### src/rtl/spi_byte_phy_pkg.sv
// spi_byte_phy_pkg: shared constants and state type for the SPI byte PHY
package spi_byte_phy_pkg;
   localparam int BYTE_W = 8;
   localparam logic [BYTE_W-1:0] FILL_DEFAULT = 8'h00;
   typedef enum logic {IDLE, SHIFT} state_e;
endpackage

### src/rtl/spi_byte_phy_if.sv
// spi_byte_phy_if: SPI pins plus byte-level rx/tx handshake of the PHY
//   spi_sck/spi_csn/spi_sdi : pins into the PHY (asynchronous)
//   spi_sdo/spi_sdo_oe      : MISO data and output enable
//   rx_data/rx_stb          : received byte and its one-cycle strobe
//   tx_data/tx_stb          : reply byte and its one-cycle queue strobe
//   tx_underrun/selected    : fill-byte pulse and synchronised select
interface spi_byte_phy_if;
   import spi_byte_phy_pkg::*;
   logic              spi_sck;
   logic              spi_csn;
   logic              spi_sdi;
   logic              spi_sdo;
   logic              spi_sdo_oe;
   logic [BYTE_W-1:0] rx_data;
   logic              rx_stb;
   logic [BYTE_W-1:0] tx_data;
   logic              tx_stb;
   logic              tx_underrun;
   logic              selected;
   modport slave (
      input  spi_sck, spi_csn, spi_sdi, tx_data, tx_stb,
      output spi_sdo, spi_sdo_oe, rx_data, rx_stb, tx_underrun, selected
   );
   modport master (
      output spi_sck, spi_csn, spi_sdi, tx_data, tx_stb,
      input  spi_sdo, spi_sdo_oe, rx_data, rx_stb, tx_underrun, selected
   );
endinterface

### src/rtl/spi_byte_phy_sync_edge.sv
// spi_sync_edge: multi-stage synchroniser with one-clk rise/fall pulses
//   clk, rst_n : system clock, async active-low reset (chain presets to RST_VAL)
//   d_i        : asynchronous input pin
//   rise_o     : one-cycle pulse on synchronised 0->1
//   fall_o     : one-cycle pulse on synchronised 1->0
module spi_sync_edge #(
   parameter int   STAGES  = 2,
   parameter logic RST_VAL = 1'b0
) (
   input  logic clk,
   input  logic rst_n,
   input  logic d_i,
   output logic rise_o,
   output logic fall_o
);
   logic [STAGES-1:0] sync_q;
   logic              prev_q;
   always_ff @(posedge clk or negedge rst_n) begin
      if (!rst_n) begin
         sync_q <= {STAGES{RST_VAL}};
         prev_q <= RST_VAL;
      end else begin
         sync_q <= {sync_q[STAGES-2:0], d_i};
         prev_q <= sync_q[STAGES-1];
      end
   end
   assign rise_o = sync_q[STAGES-1] & ~prev_q;
   assign fall_o = ~sync_q[STAGES-1] & prev_q;
endmodule

### src/rtl/spi_byte_phy.sv
// spi_byte_phy: SPI mode-0 target byte PHY (MSB first) with single-entry reply buffer
//   clk, rst_n : system clock (SCK <= clk/8), async active-low reset
//   bus        : spi_byte_phy_if.slave -- SPI pins, rx byte strobe, tx reply queue,
//                underrun pulse and synchronised select
module spi_byte_phy
   import spi_byte_phy_pkg::*;
#(
   parameter int                SYNC_STAGES = 2,
   parameter logic [BYTE_W-1:0] FILL_BYTE   = FILL_DEFAULT
) (
   input logic           clk,
   input logic           rst_n,
   spi_byte_phy_if.slave bus
);
   logic sck_rise, sck_fall, cs_start, cs_end, sdi_s;
   logic [SYNC_STAGES-1:0] sdi_q;
   state_e state_q, state_d;
   logic [2:0] bit_cnt_q, bit_cnt_d;
   logic [BYTE_W-2:0] rx_shift_q, rx_shift_d;
   logic [BYTE_W-1:0] tx_shift_q, tx_shift_d, tx_buf_q, tx_buf_d, rx_data_q, rx_data_d;
   logic tx_buf_valid_q, tx_buf_valid_d, rx_done_q, rx_done_d, rx_stb_q, underrun_q, underrun_d;
   logic load, shift_tx, rx_en, end_x;
   logic [BYTE_W-1:0] load_byte, rx_next;

   spi_sync_edge #(.STAGES(SYNC_STAGES), .RST_VAL(1'b0)) u_sck (
      .clk(clk), .rst_n(rst_n), .d_i(bus.spi_sck), .rise_o(sck_rise), .fall_o(sck_fall)
   );
   // csn idles high; its falling edge starts a transfer, rising edge ends it
   spi_sync_edge #(.STAGES(SYNC_STAGES), .RST_VAL(1'b1)) u_csn (
      .clk(clk), .rst_n(rst_n), .d_i(bus.spi_csn), .rise_o(cs_end), .fall_o(cs_start)
   );

   // sdi shares the sck synchroniser depth so it is stable when sck_rise fires
   always_ff @(posedge clk or negedge rst_n) begin
      if (!rst_n) sdi_q <= '0;
      else        sdi_q <= {sdi_q[SYNC_STAGES-2:0], bus.spi_sdi};
   end
   assign sdi_s = sdi_q[SYNC_STAGES-1];

   always_ff @(posedge clk or negedge rst_n) begin
      if (!rst_n) state_q <= IDLE;
      else        state_q <= state_d;
   end

   always_comb begin
      state_d = (state_q == IDLE) ? (cs_start ? SHIFT : IDLE) : (cs_end ? IDLE : SHIFT);
   end

   always_comb begin
      end_x          = (state_q == SHIFT) && cs_end;
      rx_en          = (state_q == SHIFT) && !cs_end && sck_rise;
      load           = ((state_q == IDLE) && cs_start) ||
                       ((state_q == SHIFT) && !cs_end && sck_fall && bit_cnt_q == 3'd0);
      shift_tx       = (state_q == SHIFT) && !cs_end && sck_fall && bit_cnt_q != 3'd0;
      load_byte      = tx_buf_valid_q ? tx_buf_q : FILL_BYTE;
      rx_next        = {rx_shift_q, sdi_s};
      bit_cnt_d      = end_x ? 3'd0 : rx_en ? bit_cnt_q + 3'd1 : bit_cnt_q;
      rx_shift_d     = rx_en ? rx_next[BYTE_W-2:0] : rx_shift_q;
      rx_done_d      = rx_en && bit_cnt_q == 3'd7;
      rx_data_d      = rx_done_d ? rx_next : rx_data_q;
      tx_shift_d     = load ? load_byte : shift_tx ? {tx_shift_q[BYTE_W-2:0], 1'b0} : tx_shift_q;
      tx_buf_d       = bus.tx_stb ? bus.tx_data : tx_buf_q;
      // a strobe coinciding with a load refills the buffer after the old byte is taken
      tx_buf_valid_d = end_x ? 1'b0 : bus.tx_stb ? 1'b1 : load ? 1'b0 : tx_buf_valid_q;
      underrun_d     = load && !tx_buf_valid_q;
   end

   always_ff @(posedge clk or negedge rst_n) begin
      if (!rst_n) begin
         bit_cnt_q      <= '0;
         rx_shift_q     <= '0;
         rx_data_q      <= '0;
         rx_done_q      <= 1'b0;
         rx_stb_q       <= 1'b0;
         tx_shift_q     <= '0;
         tx_buf_q       <= '0;
         tx_buf_valid_q <= 1'b0;
         underrun_q     <= 1'b0;
      end else begin
         bit_cnt_q      <= bit_cnt_d;
         rx_shift_q     <= rx_shift_d;
         rx_data_q      <= rx_data_d;
         rx_done_q      <= rx_done_d;
         rx_stb_q       <= rx_done_q;
         tx_shift_q     <= tx_shift_d;
         tx_buf_q       <= tx_buf_d;
         tx_buf_valid_q <= tx_buf_valid_d;
         underrun_q     <= underrun_d;
      end
   end

   // MISO is the shifter MSB, gated to zero whenever not selected
   assign bus.selected    = (state_q == SHIFT);
   assign bus.spi_sdo_oe  = (state_q == SHIFT);
   assign bus.spi_sdo     = (state_q == SHIFT) & tx_shift_q[BYTE_W-1];
   assign bus.rx_data     = rx_data_q;
   assign bus.rx_stb      = rx_stb_q;
   assign bus.tx_underrun = underrun_q;
endmodule

### src/flat_wrapper.sv
// flat-port wrapper written by rule: the top's interface ports become plain ports
module spi_byte_phy_flat import spi_byte_phy_pkg::*;
#(
   parameter int                SYNC_STAGES = 2,
   parameter logic [BYTE_W-1:0] FILL_BYTE   = FILL_DEFAULT
)
  (clk, rst_n, bus_spi_sck, bus_spi_csn, bus_spi_sdi, bus_tx_data, bus_tx_stb, bus_spi_sdo, bus_spi_sdo_oe, bus_rx_data, bus_rx_stb, bus_tx_underrun, bus_selected);
  spi_byte_phy_if bus_i ();
  input logic clk;
  input logic rst_n;
  input wire logic [$bits(bus_i.spi_sck)-1:0] bus_spi_sck;
  input wire logic [$bits(bus_i.spi_csn)-1:0] bus_spi_csn;
  input wire logic [$bits(bus_i.spi_sdi)-1:0] bus_spi_sdi;
  input wire logic [$bits(bus_i.tx_data)-1:0] bus_tx_data;
  input wire logic [$bits(bus_i.tx_stb)-1:0] bus_tx_stb;
  output wire logic [$bits(bus_i.spi_sdo)-1:0] bus_spi_sdo;
  output wire logic [$bits(bus_i.spi_sdo_oe)-1:0] bus_spi_sdo_oe;
  output wire logic [$bits(bus_i.rx_data)-1:0] bus_rx_data;
  output wire logic [$bits(bus_i.rx_stb)-1:0] bus_rx_stb;
  output wire logic [$bits(bus_i.tx_underrun)-1:0] bus_tx_underrun;
  output wire logic [$bits(bus_i.selected)-1:0] bus_selected;
  assign bus_i.spi_sck = bus_spi_sck;
  assign bus_i.spi_csn = bus_spi_csn;
  assign bus_i.spi_sdi = bus_spi_sdi;
  assign bus_i.tx_data = bus_tx_data;
  assign bus_i.tx_stb = bus_tx_stb;
  assign bus_spi_sdo = bus_i.spi_sdo;
  assign bus_spi_sdo_oe = bus_i.spi_sdo_oe;
  assign bus_rx_data = bus_i.rx_data;
  assign bus_rx_stb = bus_i.rx_stb;
  assign bus_tx_underrun = bus_i.tx_underrun;
  assign bus_selected = bus_i.selected;
  spi_byte_phy #(.SYNC_STAGES(SYNC_STAGES), .FILL_BYTE(FILL_BYTE)) u_core (.clk(clk), .rst_n(rst_n), .bus(bus_i));
endmodule
### config.mk
export PLATFORM = ihp-sg13g2
export DESIGN_NAME = spi_byte_phy_flat
export DESIGN_NICKNAME = d
export VERILOG_FILES = /design/src/rtl/spi_byte_phy_pkg.sv /design/src/rtl/spi_byte_phy_if.sv /design/src/rtl/spi_byte_phy_sync_edge.sv /design/src/rtl/spi_byte_phy.sv /design/src/flat_wrapper.sv
export SDC_FILE = /design/constraint.sdc
export NUM_CORES = 1
export LEC_CHECK = 0
export BUFFER_PORTS_ARGS = -buffer_cell sg13g2_buf_2
export CORE_MARGIN = 20
export CORE_UTILIZATION = 54
export DETAILED_ROUTE_END_ITERATION = 10
export PLACE_DENSITY = 0.87
export SETUP_SLACK_MARGIN = 0.4
export SLEW_MARGIN = 20
export SYNTH_ARGS = -nofsm -noshare
export SYNTH_HDL_FRONTEND = slang
export SYNTH_SLANG_ARGS = --single-unit
### constraint.sdc
create_clock -name clk -period 1.11 [get_ports clk]
set_input_delay 0.222 -clock clk [delete_from_list [all_inputs] [get_ports clk]]
set_output_delay 0.222 -clock clk [all_outputs]
set_load 0.01 [all_outputs]
==> run summary, run 1 <==
first-iteration detailed-routing DRC count - 88
Post-Route Skew - 8.94 ps
Final WS setup - 18.8 ps
post-synthesis net count - 146
ratio of cells with drive above 1 in the final layout - 31.2%
Sw Share - 17.9%
CP top delay family - buffers and inverters
post-synthesis instance total - 132
Layout Area Growth over Synthesis - 26.1%
CP Capture Type - register
antenna violations before repair - 0
DR DRC count - 0
Top FF cell, synth - dfrbpq_1
final WL - 6.03 mm
Sequential Power Share - 67.2%
First-pass DRT Iterations - 4
Yosys reg bits - 47
synth top area cells - dfrbpq_1, mux2_1, and2_1, o21ai_1, inv_1
hpwl dp - 3.68 mm
Mapped Avg Cell Area - 26.2 µm²
P_int - 3.51 mW
CP Max Fanout - 7
Buf+Inv Stages, Crit Path - 2
Final Hold Viols - 0
number of global-route vias before repair - 1383
Core Util, Final - 72.3%
grt ovf - 0
Distinct cells, synth - 22
Synth Cell Area - 3450 µm²
DRT Metal2 WL - 3.36 mm
RSZ-0062 raised after global routing - true
dpl ws - 22.5 ps
slowest stage cell, crit path - dfrbpq_2
largest net degree at the start of global routing - 9
Metal4 WL - 254 µm
DR top layer - Metal4
Cell Pwr Density - 983 nW/µm²
worst-case clock buffer depth - 2
Ports - 27
CP arrival - 1190 ps
Final Cycle Share - 98.3%
Net Sw Power - 0.768 mW
TritonCTS clock tree - built
Seq/Total Area, Yosys - 66.6%
clk sinks - 47
FMAX - 916 MHz
Starting Density - 57.3%
row count - 20
Final nets - 224
top-count cell post-synth - dfrbpq_1
die height - 120 µm
Synth top area share - 66.6%
n_taps - 0
H-tree Lvls - 3
Setup crit start kind - register
Port Buffers - 26
maximum vdd drop - 9990 µV
Routability Congestion - 0.483
max-slew violations - 0
core area - 6020 µm²
Die W - 120 µm
Post-synth top cells - dfrbpq_1, mux2_1, and2_1
GRT Util Overall - 5.67%
Rel. slew slack - 90.8%
synthesis warning total - 1
DR WL Metal3 - 2.41 mm
first-pass GRT wire length - 8.83 mm
routed len/inst - 28.0 µm
DRT antenna net count - 0
WS Path Type - reg2reg
Die Footprint - 14400 µm²
Worst R2R Setup Slack - 20 ps
Via-to-Cell Ratio - 6.06
Final min period - 1090 ps
pins over their fanout limit - 0
Yosys top cell by area - dfrbpq_1
type of the worst min-delay path - in2reg
clock latency on the worst-skew pair - 220 ps
Root Buffer - buf_4
number of buffers created by CTS - 9
clock share of power - 16.9%
max_cap viols - 0
DR vias - 1303
crit-path cells - buf_8, nand2b_2, nand4_1, o21ai_1, buf_4, mux2_1
CTS clk-pin slew, worst paths - 50 ps
worst path required time - 1210 ps
status - complete, no violations
Static Leak - 142 nW
final setup fails - 0
Worst path max stage delay - 200 ps
# diodes - 0
Comb pwr share - 15.8%
worst slew pin tran - 231 ps
[flip-flops by register name (all words and copies together), names as in the netlist]
| register | cells |
|---|---|
| u_core.bus.rx_data | 8 |
| u_core.tx_buf_q | 8 |
| u_core.tx_shift_q | 8 |
| u_core.rx_shift_q | 7 |
| u_core.bit_cnt_q | 3 |
| u_core.sdi_q | 2 |
| u_core.u_csn.sync_q | 2 |
| u_core.u_sck.sync_q | 2 |
| u_core.bus.rx_stb | 1 |
| u_core.bus.selected | 1 |
| u_core.bus.tx_underrun | 1 |
| u_core.rx_done_q | 1 |
| u_core.tx_buf_valid_q | 1 |
| u_core.u_csn.prev_q | 1 |
| u_core.u_sck.prev_q | 1 |
[final timing paths]
check / from / endpoint / cells after the start
setup / recovery: u_core.u_csn.prev_q / u_core.tx_shift_q[4] / 6
max in group asynchronous: rst_n / u_core.bus.rx_data[7] / 3
hold / removal: bus_spi_sck / u_core.u_sck.sync_q[0] / 1
hold reg to reg: u_core.u_csn.sync_q[0] / u_core.u_csn.sync_q[1] / 0
setup reg to reg: u_core.u_csn.prev_q / u_core.tx_shift_q[4] / 6
min in group asynchronous: rst_n / u_core.u_csn.sync_q[1] / 1
[area by class of cell]
type	count	area, µm²
Inverter	7	38.1
Clock inverter	1	5.44
Fill cell	236	1670
Clock buffer	15	174
Multi-Input combinational cell	72	1050
Sequential cell	47	2320
Timing Repair Buffer	73	764
[cell families (layout without fill, tap and decap cells)]
family                 after synthesis  in the layout  share of synthesized area, %
AO/OA/AOI/OAI                       10             10                          2.73
buffers and inverters               13             96                          2.99
flip-flops                          47             47                          66.6
multiplexers                        39             39                          20.5
AND/OR/NAND/NOR                     23             23                          7.14
[what timing repair did]
item / CTS / global route
hold buffers: 0 / 0
pin swaps: 5 / 4
setup endpoints to repair: 42 / 43
setup buffers: 18 / 10
gates resized for setup: 11 / 18
[metal layers]
metal	GRT usage [%]	vias to the layer above
Metal5	0	-
Metal4	0.538	0
Metal1	-	654
Metal3	8.12	44
Metal2	15.0	605
[worst register-to-register path: stages, from the launching register on]
cell	delay [ps]
dfrbpq_2	200
buf_8	80
nand2b_2	50
nand4_1	180
o21ai_1	120
buf_4	170
mux2_1	180
[per-stage QoR]
stage	hold slack (ps)	instances	power [mW]	setup TNS [ps]	instance area (µm²)
final	86.0	215	4.28	0	4360
after global routing	64.5	215	4.42	-261	4360
after CTS	71.5	205	4.22	0	4120
after detailed placement	184	171	3.48	0	3790
after global placement	185	171	3.42	0	3790
after floorplan	184	132	3.28	0	3470
[power by group through the flow]
stage | combinational (mW) | clock (mW) | sequential (mW)
floorplan | 0.431 | 0 | 2.85
global placement | 0.544 | 0 | 2.88
detailed placement | 0.578 | 0 | 2.90
CTS | 0.606 | 0.737 | 2.87
global route | 0.722 | 0.802 | 2.90
finish | 0.677 | 0.725 | 2.88
[cell usage in the layout, fill, tap and decap left out, types with 2 or more instances in the layout]
master | Yosys | routed
a21oi_1 | 4 | 3
and2_1 | 9 | 9
and3_1 | 2 | 2
buf_1 | 2 | 36
buf_2 | 3 | 31
buf_4 | 0 | 11
buf_8 | 1 | 10
dfrbpq_1 | 47 | 37
dfrbpq_2 | 0 | 10
inv_1 | 7 | 8
mux2_1 | 39 | 39
nand4_1 | 2 | 2
o21ai_1 | 5 | 5
(Power assumes the default switching activity.)
==> run 2: changes to the inputs <==
--- a/config.mk
+++ b/config.mk
@@ -9,6 +9,7 @@
 export CORE_MARGIN = 20
 export CORE_UTILIZATION = 54
 export DETAILED_ROUTE_END_ITERATION = 10
+export GPL_TIMING_DRIVEN = 0
 export PLACE_DENSITY = 0.87
 export SETUP_SLACK_MARGIN = 0.4
 export SLEW_MARGIN = 20
==> run summary, run 2 (same netlist as run 1, synthesis figures left out) <==
status - finished, violations left
failing checks - setup timing
Sequential Power Share - 65.5%
worst-case clock buffer depth - 2
Via-to-Cell Ratio - 6.03
Static Leak - 134 nW
Sw Share - 19.3%
RSZ-0062 raised after global routing - true
routed len/inst - 29.2 µm
antenna violations before repair - 0
row count - 20
Die W - 120 µm
Layout Area Growth over Synthesis - 33.0%
grt ovf - 0
DRT antenna net count - 0
maximum vdd drop - 7280 µV
TritonCTS clock tree - built
DR WL Metal3 - 2.67 mm
Metal4 WL - 514 µm
CP arrival - 1280 ps
max_cap viols - 0
Final Cycle Share - 106%
CP Capture Type - register
clk sinks - 47
hpwl dp - 3.84 mm
Post-Route Skew - 9.80 ps
GRT Util Overall - 6.10%
ratio of cells with drive above 1 in the final layout - 29.1%
worst slew pin tran - 245 ps
largest net degree at the start of global routing - 9
Ports - 27
number of buffers created by CTS - 9
Setup crit start kind - register
worst path required time - 1210 ps
most frequent cells in the layout - buf_1, mux2_1, dfrbpq_1, buf_2
Final min period - 1170 ps
commonest non-fill, non-tap cell in the layout - buf_1
first-iteration detailed-routing DRC count - 129
Root Buffer - buf_4
DR vias - 1386
Cell Pwr Density - 962 nW/µm²
Final Hold Viols - 0
CP Max Fanout - 8
Final WS setup - -62.6 ps
FMAX - 853 MHz
type of the worst min-delay path - in2reg
Hold Slack - 86.8 ps
Comb pwr share - 17.6%
# diodes - 0
dpl ws - -327 ps
First-pass DRT Iterations - 4
Port Buffers - 25
Starting Density - 57.3%
DRT Metal2 WL - 3.54 mm
pins over their fanout limit - 0
DR DRC count - 0
CTS clk-pin slew, worst paths - 50 ps
core area - 6020 µm²
Final nets - 239
n_taps - 0
Net Sw Power - 0.853 mW
clock latency on the worst-skew pair - 220 ps
P_int - 3.57 mW
first-pass GRT wire length - 9.32 mm
Die Footprint - 14400 µm²
max-slew violations - 0
Routability Congestion - 0.483
final setup fails - 7
H-tree Lvls - 3
clock share of power - 16.9%
number of global-route vias before repair - 1358
final WL - 6.72 mm
die height - 120 µm
WS Path Type - reg2reg
Rel. slew slack - 90.2%
==> run 2: cell count changes in the layout (fill, tap and decap cells not counted) <==
cell / before / now
buf_1: 36 / 52
a21oi_1: 3 / 2
nor2_1: 1 / 0
buf_8: 10 / 11
a21oi_2: 1 / 2
buf_16: 0 / 3
buf_2: 31 / 26
dfrbpq_1: 37 / 38
nor2_2: 0 / 1
dfrbpq_2: 10 / 9
==> run 2: routing by layer <==
layer	track usage (%)	part of all wire, %	vias up
Metal5	0	0	-
Metal4	0.370	7.6	0
Metal3	8.29	40	68
Metal2	16.9	53	628
Metal1	-	-	690
==> run 2: cell type report <==
class,instances,area (µm²)
clock inverters,1,5.44
multi-input cells,72,1060
plain buffers,6,76.2
flip-flops and latches,47,2320
repair buffers,82,918
fillers,210,1430
clock buffers,15,174
inverters,7,38.1
==> run 2: power by group through the flow <==
| stage | Combinational (mW) | Sequential [mW] | Clock, mW |
|---|---|---|---|
| 2_1_floorplan | 0.431 | 2.85 | 0 |
| 3_3_place_gp | 0.515 | 2.88 | 0 |
| 3_5_place_dp | 0.572 | 2.89 | 0 |
| 4_1_cts | 0.675 | 2.87 | 0.737 |
| 5_1_grt | 0.825 | 2.92 | 0.805 |
| 6_report | 0.777 | 2.90 | 0.747 |
==> run 2: what timing repair did <==
item	CTS	global route
endpoints found under the hold margin	0	0
pin swaps	5	5
gates resized for setup	29	16
setup buffers	28	13
endpoints found under the setup margin	42	42
hold buffers	0	0
cloned	0	0
==> run 2: path summary, 6_finish.rpt <==
| path | to | cells past startpoint | slack (ps) | start |
|---|---|---|---|---|
| worst max-delay path | u_core.tx_shift_q[7] | 7 | -60 | u_core.bus.selected |
| worst min-delay path | u_core.u_sck.sync_q[0] | 1 | 90 | bus_spi_sck |
| worst max register to register | u_core.tx_shift_q[7] | 7 | -60 | u_core.bus.selected |
| worst min register to register | u_core.u_sck.sync_q[1] | 0 | 200 | u_core.u_sck.sync_q[0] |
| max in group asynchronous | u_core.bus.rx_data[4] | 3 | 480 | rst_n |
| min in group asynchronous | u_core.tx_shift_q[7] | 2 | 310 | rst_n |
==> run 2: metrics by stage <==
stage               instances  TNS [ps]  area [µm²]  utilization (%)  power [mW]
floorplan                 132         0        3470                -        3.28
detailed placement        173     -3210        3810             63.3        3.47
CTS                       217     -10.0        4370             72.6        4.28
global placement          157         0        3690             61.3        3.40
global route              230      -853        4590             76.3        4.55
finish                    230      -151        4590             76.3        4.42
==> run 2: critical path: stages (launching register included) <==
cell and delay [ps]:
dfrbpq_2 200, buf_8 80, buf_8 70, o21ai_1 150, buf_2 130, buf_8 90
mux2_1 200, mux2_1 130
==> run 3: changes to the inputs <==
--- a/config.mk
+++ b/config.mk
@@ -12,7 +12,7 @@
 export GPL_TIMING_DRIVEN = 0
 export PLACE_DENSITY = 0.87
 export SETUP_SLACK_MARGIN = 0.4
-export SLEW_MARGIN = 20
+export SLEW_MARGIN = 0
 export SYNTH_ARGS = -nofsm -noshare
 export SYNTH_HDL_FRONTEND = slang
 export SYNTH_SLANG_ARGS = --single-unit
==> constraint.sdc (replaced) <==
create_clock -name clk -period 1.11 [get_ports clk]
set_input_delay 0.222 -clock clk [delete_from_list [all_inputs] [get_ports clk]]
set_output_delay 0.222 -clock clk [all_outputs]
set_load 0.1 [all_outputs]
==> run summary, run 3 (same netlist as run 1, synthesis figures left out) <==
Routability Congestion - 0.493
DR vias - 1500
core area - 6020 µm²
R2R depth - 7
failing checks - setup timing
largest net degree at the start of global routing - 9
CP Max Fanout - 8
first-iteration detailed-routing DRC count - 133
Post-Route Skew - 7.62 ps
final setup fails - 7
most frequent cells in the layout - buf_1, mux2_1, dfrbpq_1, buf_2, buf_16
# diodes - 0
commonest non-fill, non-tap cell in the layout - buf_1
WS Path Type - reg2reg
Via-to-Cell Ratio - 6.52
Cell Pwr Density - 928 nW/µm²
Ports - 27
type of the worst min-delay path - in2reg
FMAX - 873 MHz
Hold Slack - 70.6 ps
row count - 20
Die Footprint - 14400 µm²
Core Util, Final - 83.9%
Root Buffer - buf_4
first-pass GRT wire length - 10.5 mm
max_cap viols - 0
Fillers - 160
RSZ-0062 raised after global routing - true
Setup crit start kind - register
die height - 120 µm
Rel. slew slack - 90.5%
Hold Buf Count CTS - 0
number of buffers created by CTS - 9
worst slew pin tran - 237 ps
ratio of cells with drive above 1 in the final layout - 34.8%
Final Hold Viols - 0
Starting Density - 57.3%
First-pass DRT Iterations - 4
antenna violations before repair - 0
Final WS setup - -35.0 ps
Die W - 120 µm
maximum vdd drop - 6840 µV
Hold Crit Depth - 1
hpwl dp - 4.13 mm
status - finished, violations left
worst-case clock buffer depth - 2
GRT Util Overall - 7.07%
DR WL Metal3 - 3.01 mm
clk sinks - 47
area of the multi-input gates - 1060 µm²
DRT antenna net count - 0
Final min period - 1140 ps
n_taps - 0
number of global-route vias before repair - 1403
CP arrival - 1260 ps
Final nets - 239
Metal4 WL - 786 µm
Final Cycle Share - 103%
Layout Area Growth over Synthesis - 46.2%
routed len/inst - 35.4 µm
max-slew violations - 0
DRT Metal2 WL - 4.35 mm
CTS clk-pin slew, worst paths - 50 ps
Static Leak - 126 nW
pins over their fanout limit - 0
CP Capture Type - register
Port Buffers - 25
worst path required time - 1220 ps
H-tree Lvls - 3
DR DRC count - 0
register area - 2330 µm²
final WL - 8.15 mm
TritonCTS clock tree - built
clock latency on the worst-skew pair - 230 ps
grt ovf - 0
-- run 3: worst paths after layout --
path,start,to,slack (ps)
max in group asynchronous,rst_n,u_core.rx_shift_q[0],460
setup reg to reg,u_core.u_csn.sync_q[1],u_core.tx_shift_q[7],-30
hold reg to reg,u_core.rx_done_q,u_core.bus.rx_stb,200
setup / recovery,u_core.u_csn.sync_q[1],u_core.tx_shift_q[7],-30
hold / removal,bus_spi_sck,u_core.u_sck.sync_q[0],70
min in group asynchronous,rst_n,u_core.tx_shift_q[7],290
-- run 3: critical path: stages (launching register included) --
cell,delay (ps)
dfrbpq_2,200
buf_1,80
nand2b_1,90
o21ai_1,140
buf_2,120
buf_8,90
mux2_1,180
mux2_1,140
-- run 3: through the flow --
| stage | power [mW] | TNS [ps] | cell area (µm²) | std cells | worst slack [ps] |
|---|---|---|---|---|---|
| after global routing | 4.83 | -680 | 5050 | 230 | -58.9 |
| after CTS | 4.51 | -10.7 | 4760 | 209 | -5.53 |
| after detailed placement | 3.58 | -3110 | 3820 | 173 | -292 |
| after global placement | 3.49 | 0 | 3700 | 157 | 66.5 |
| final | 4.69 | -96.0 | 5050 | 230 | -35.0 |
| after floorplan | 3.38 | 0 | 3470 | 132 | 11.6 |
-- run 3: repair_timing --
action | in CTS | in global routing
pin swaps | 5 | 7
gates resized for setup | 74 | 18
endpoints found under the setup margin | 58 | 58
setup buffers | 20 | 21
-- run 3: layout make-up --
class	instances	share of cell area, %
Timing Repair Buffer	82	26.7
Sequential cell	47	46.1
Clock buffer	15	3.45
Buffer	6	1.83
Inverter	7	0.754
Multi-Input combinational cell	72	21.0
Clock inverter	1	0.108
-- run 3: power by group --
part	internal [mW]	switching (mW)	total, mW
combinational	0.589	0.437	1.03
sequential	2.73	0.171	2.90
clock	0.362	0.398	0.759
-- run 3: per-layer routing --
metal   track usage [%]  up-vias  share of wire (%)
Metal4            0.874        2                9.6
Metal3             9.38       92                 37
Metal2             19.5      722                 53
Metal1                -      684                  -
Metal5                0        -              0.049
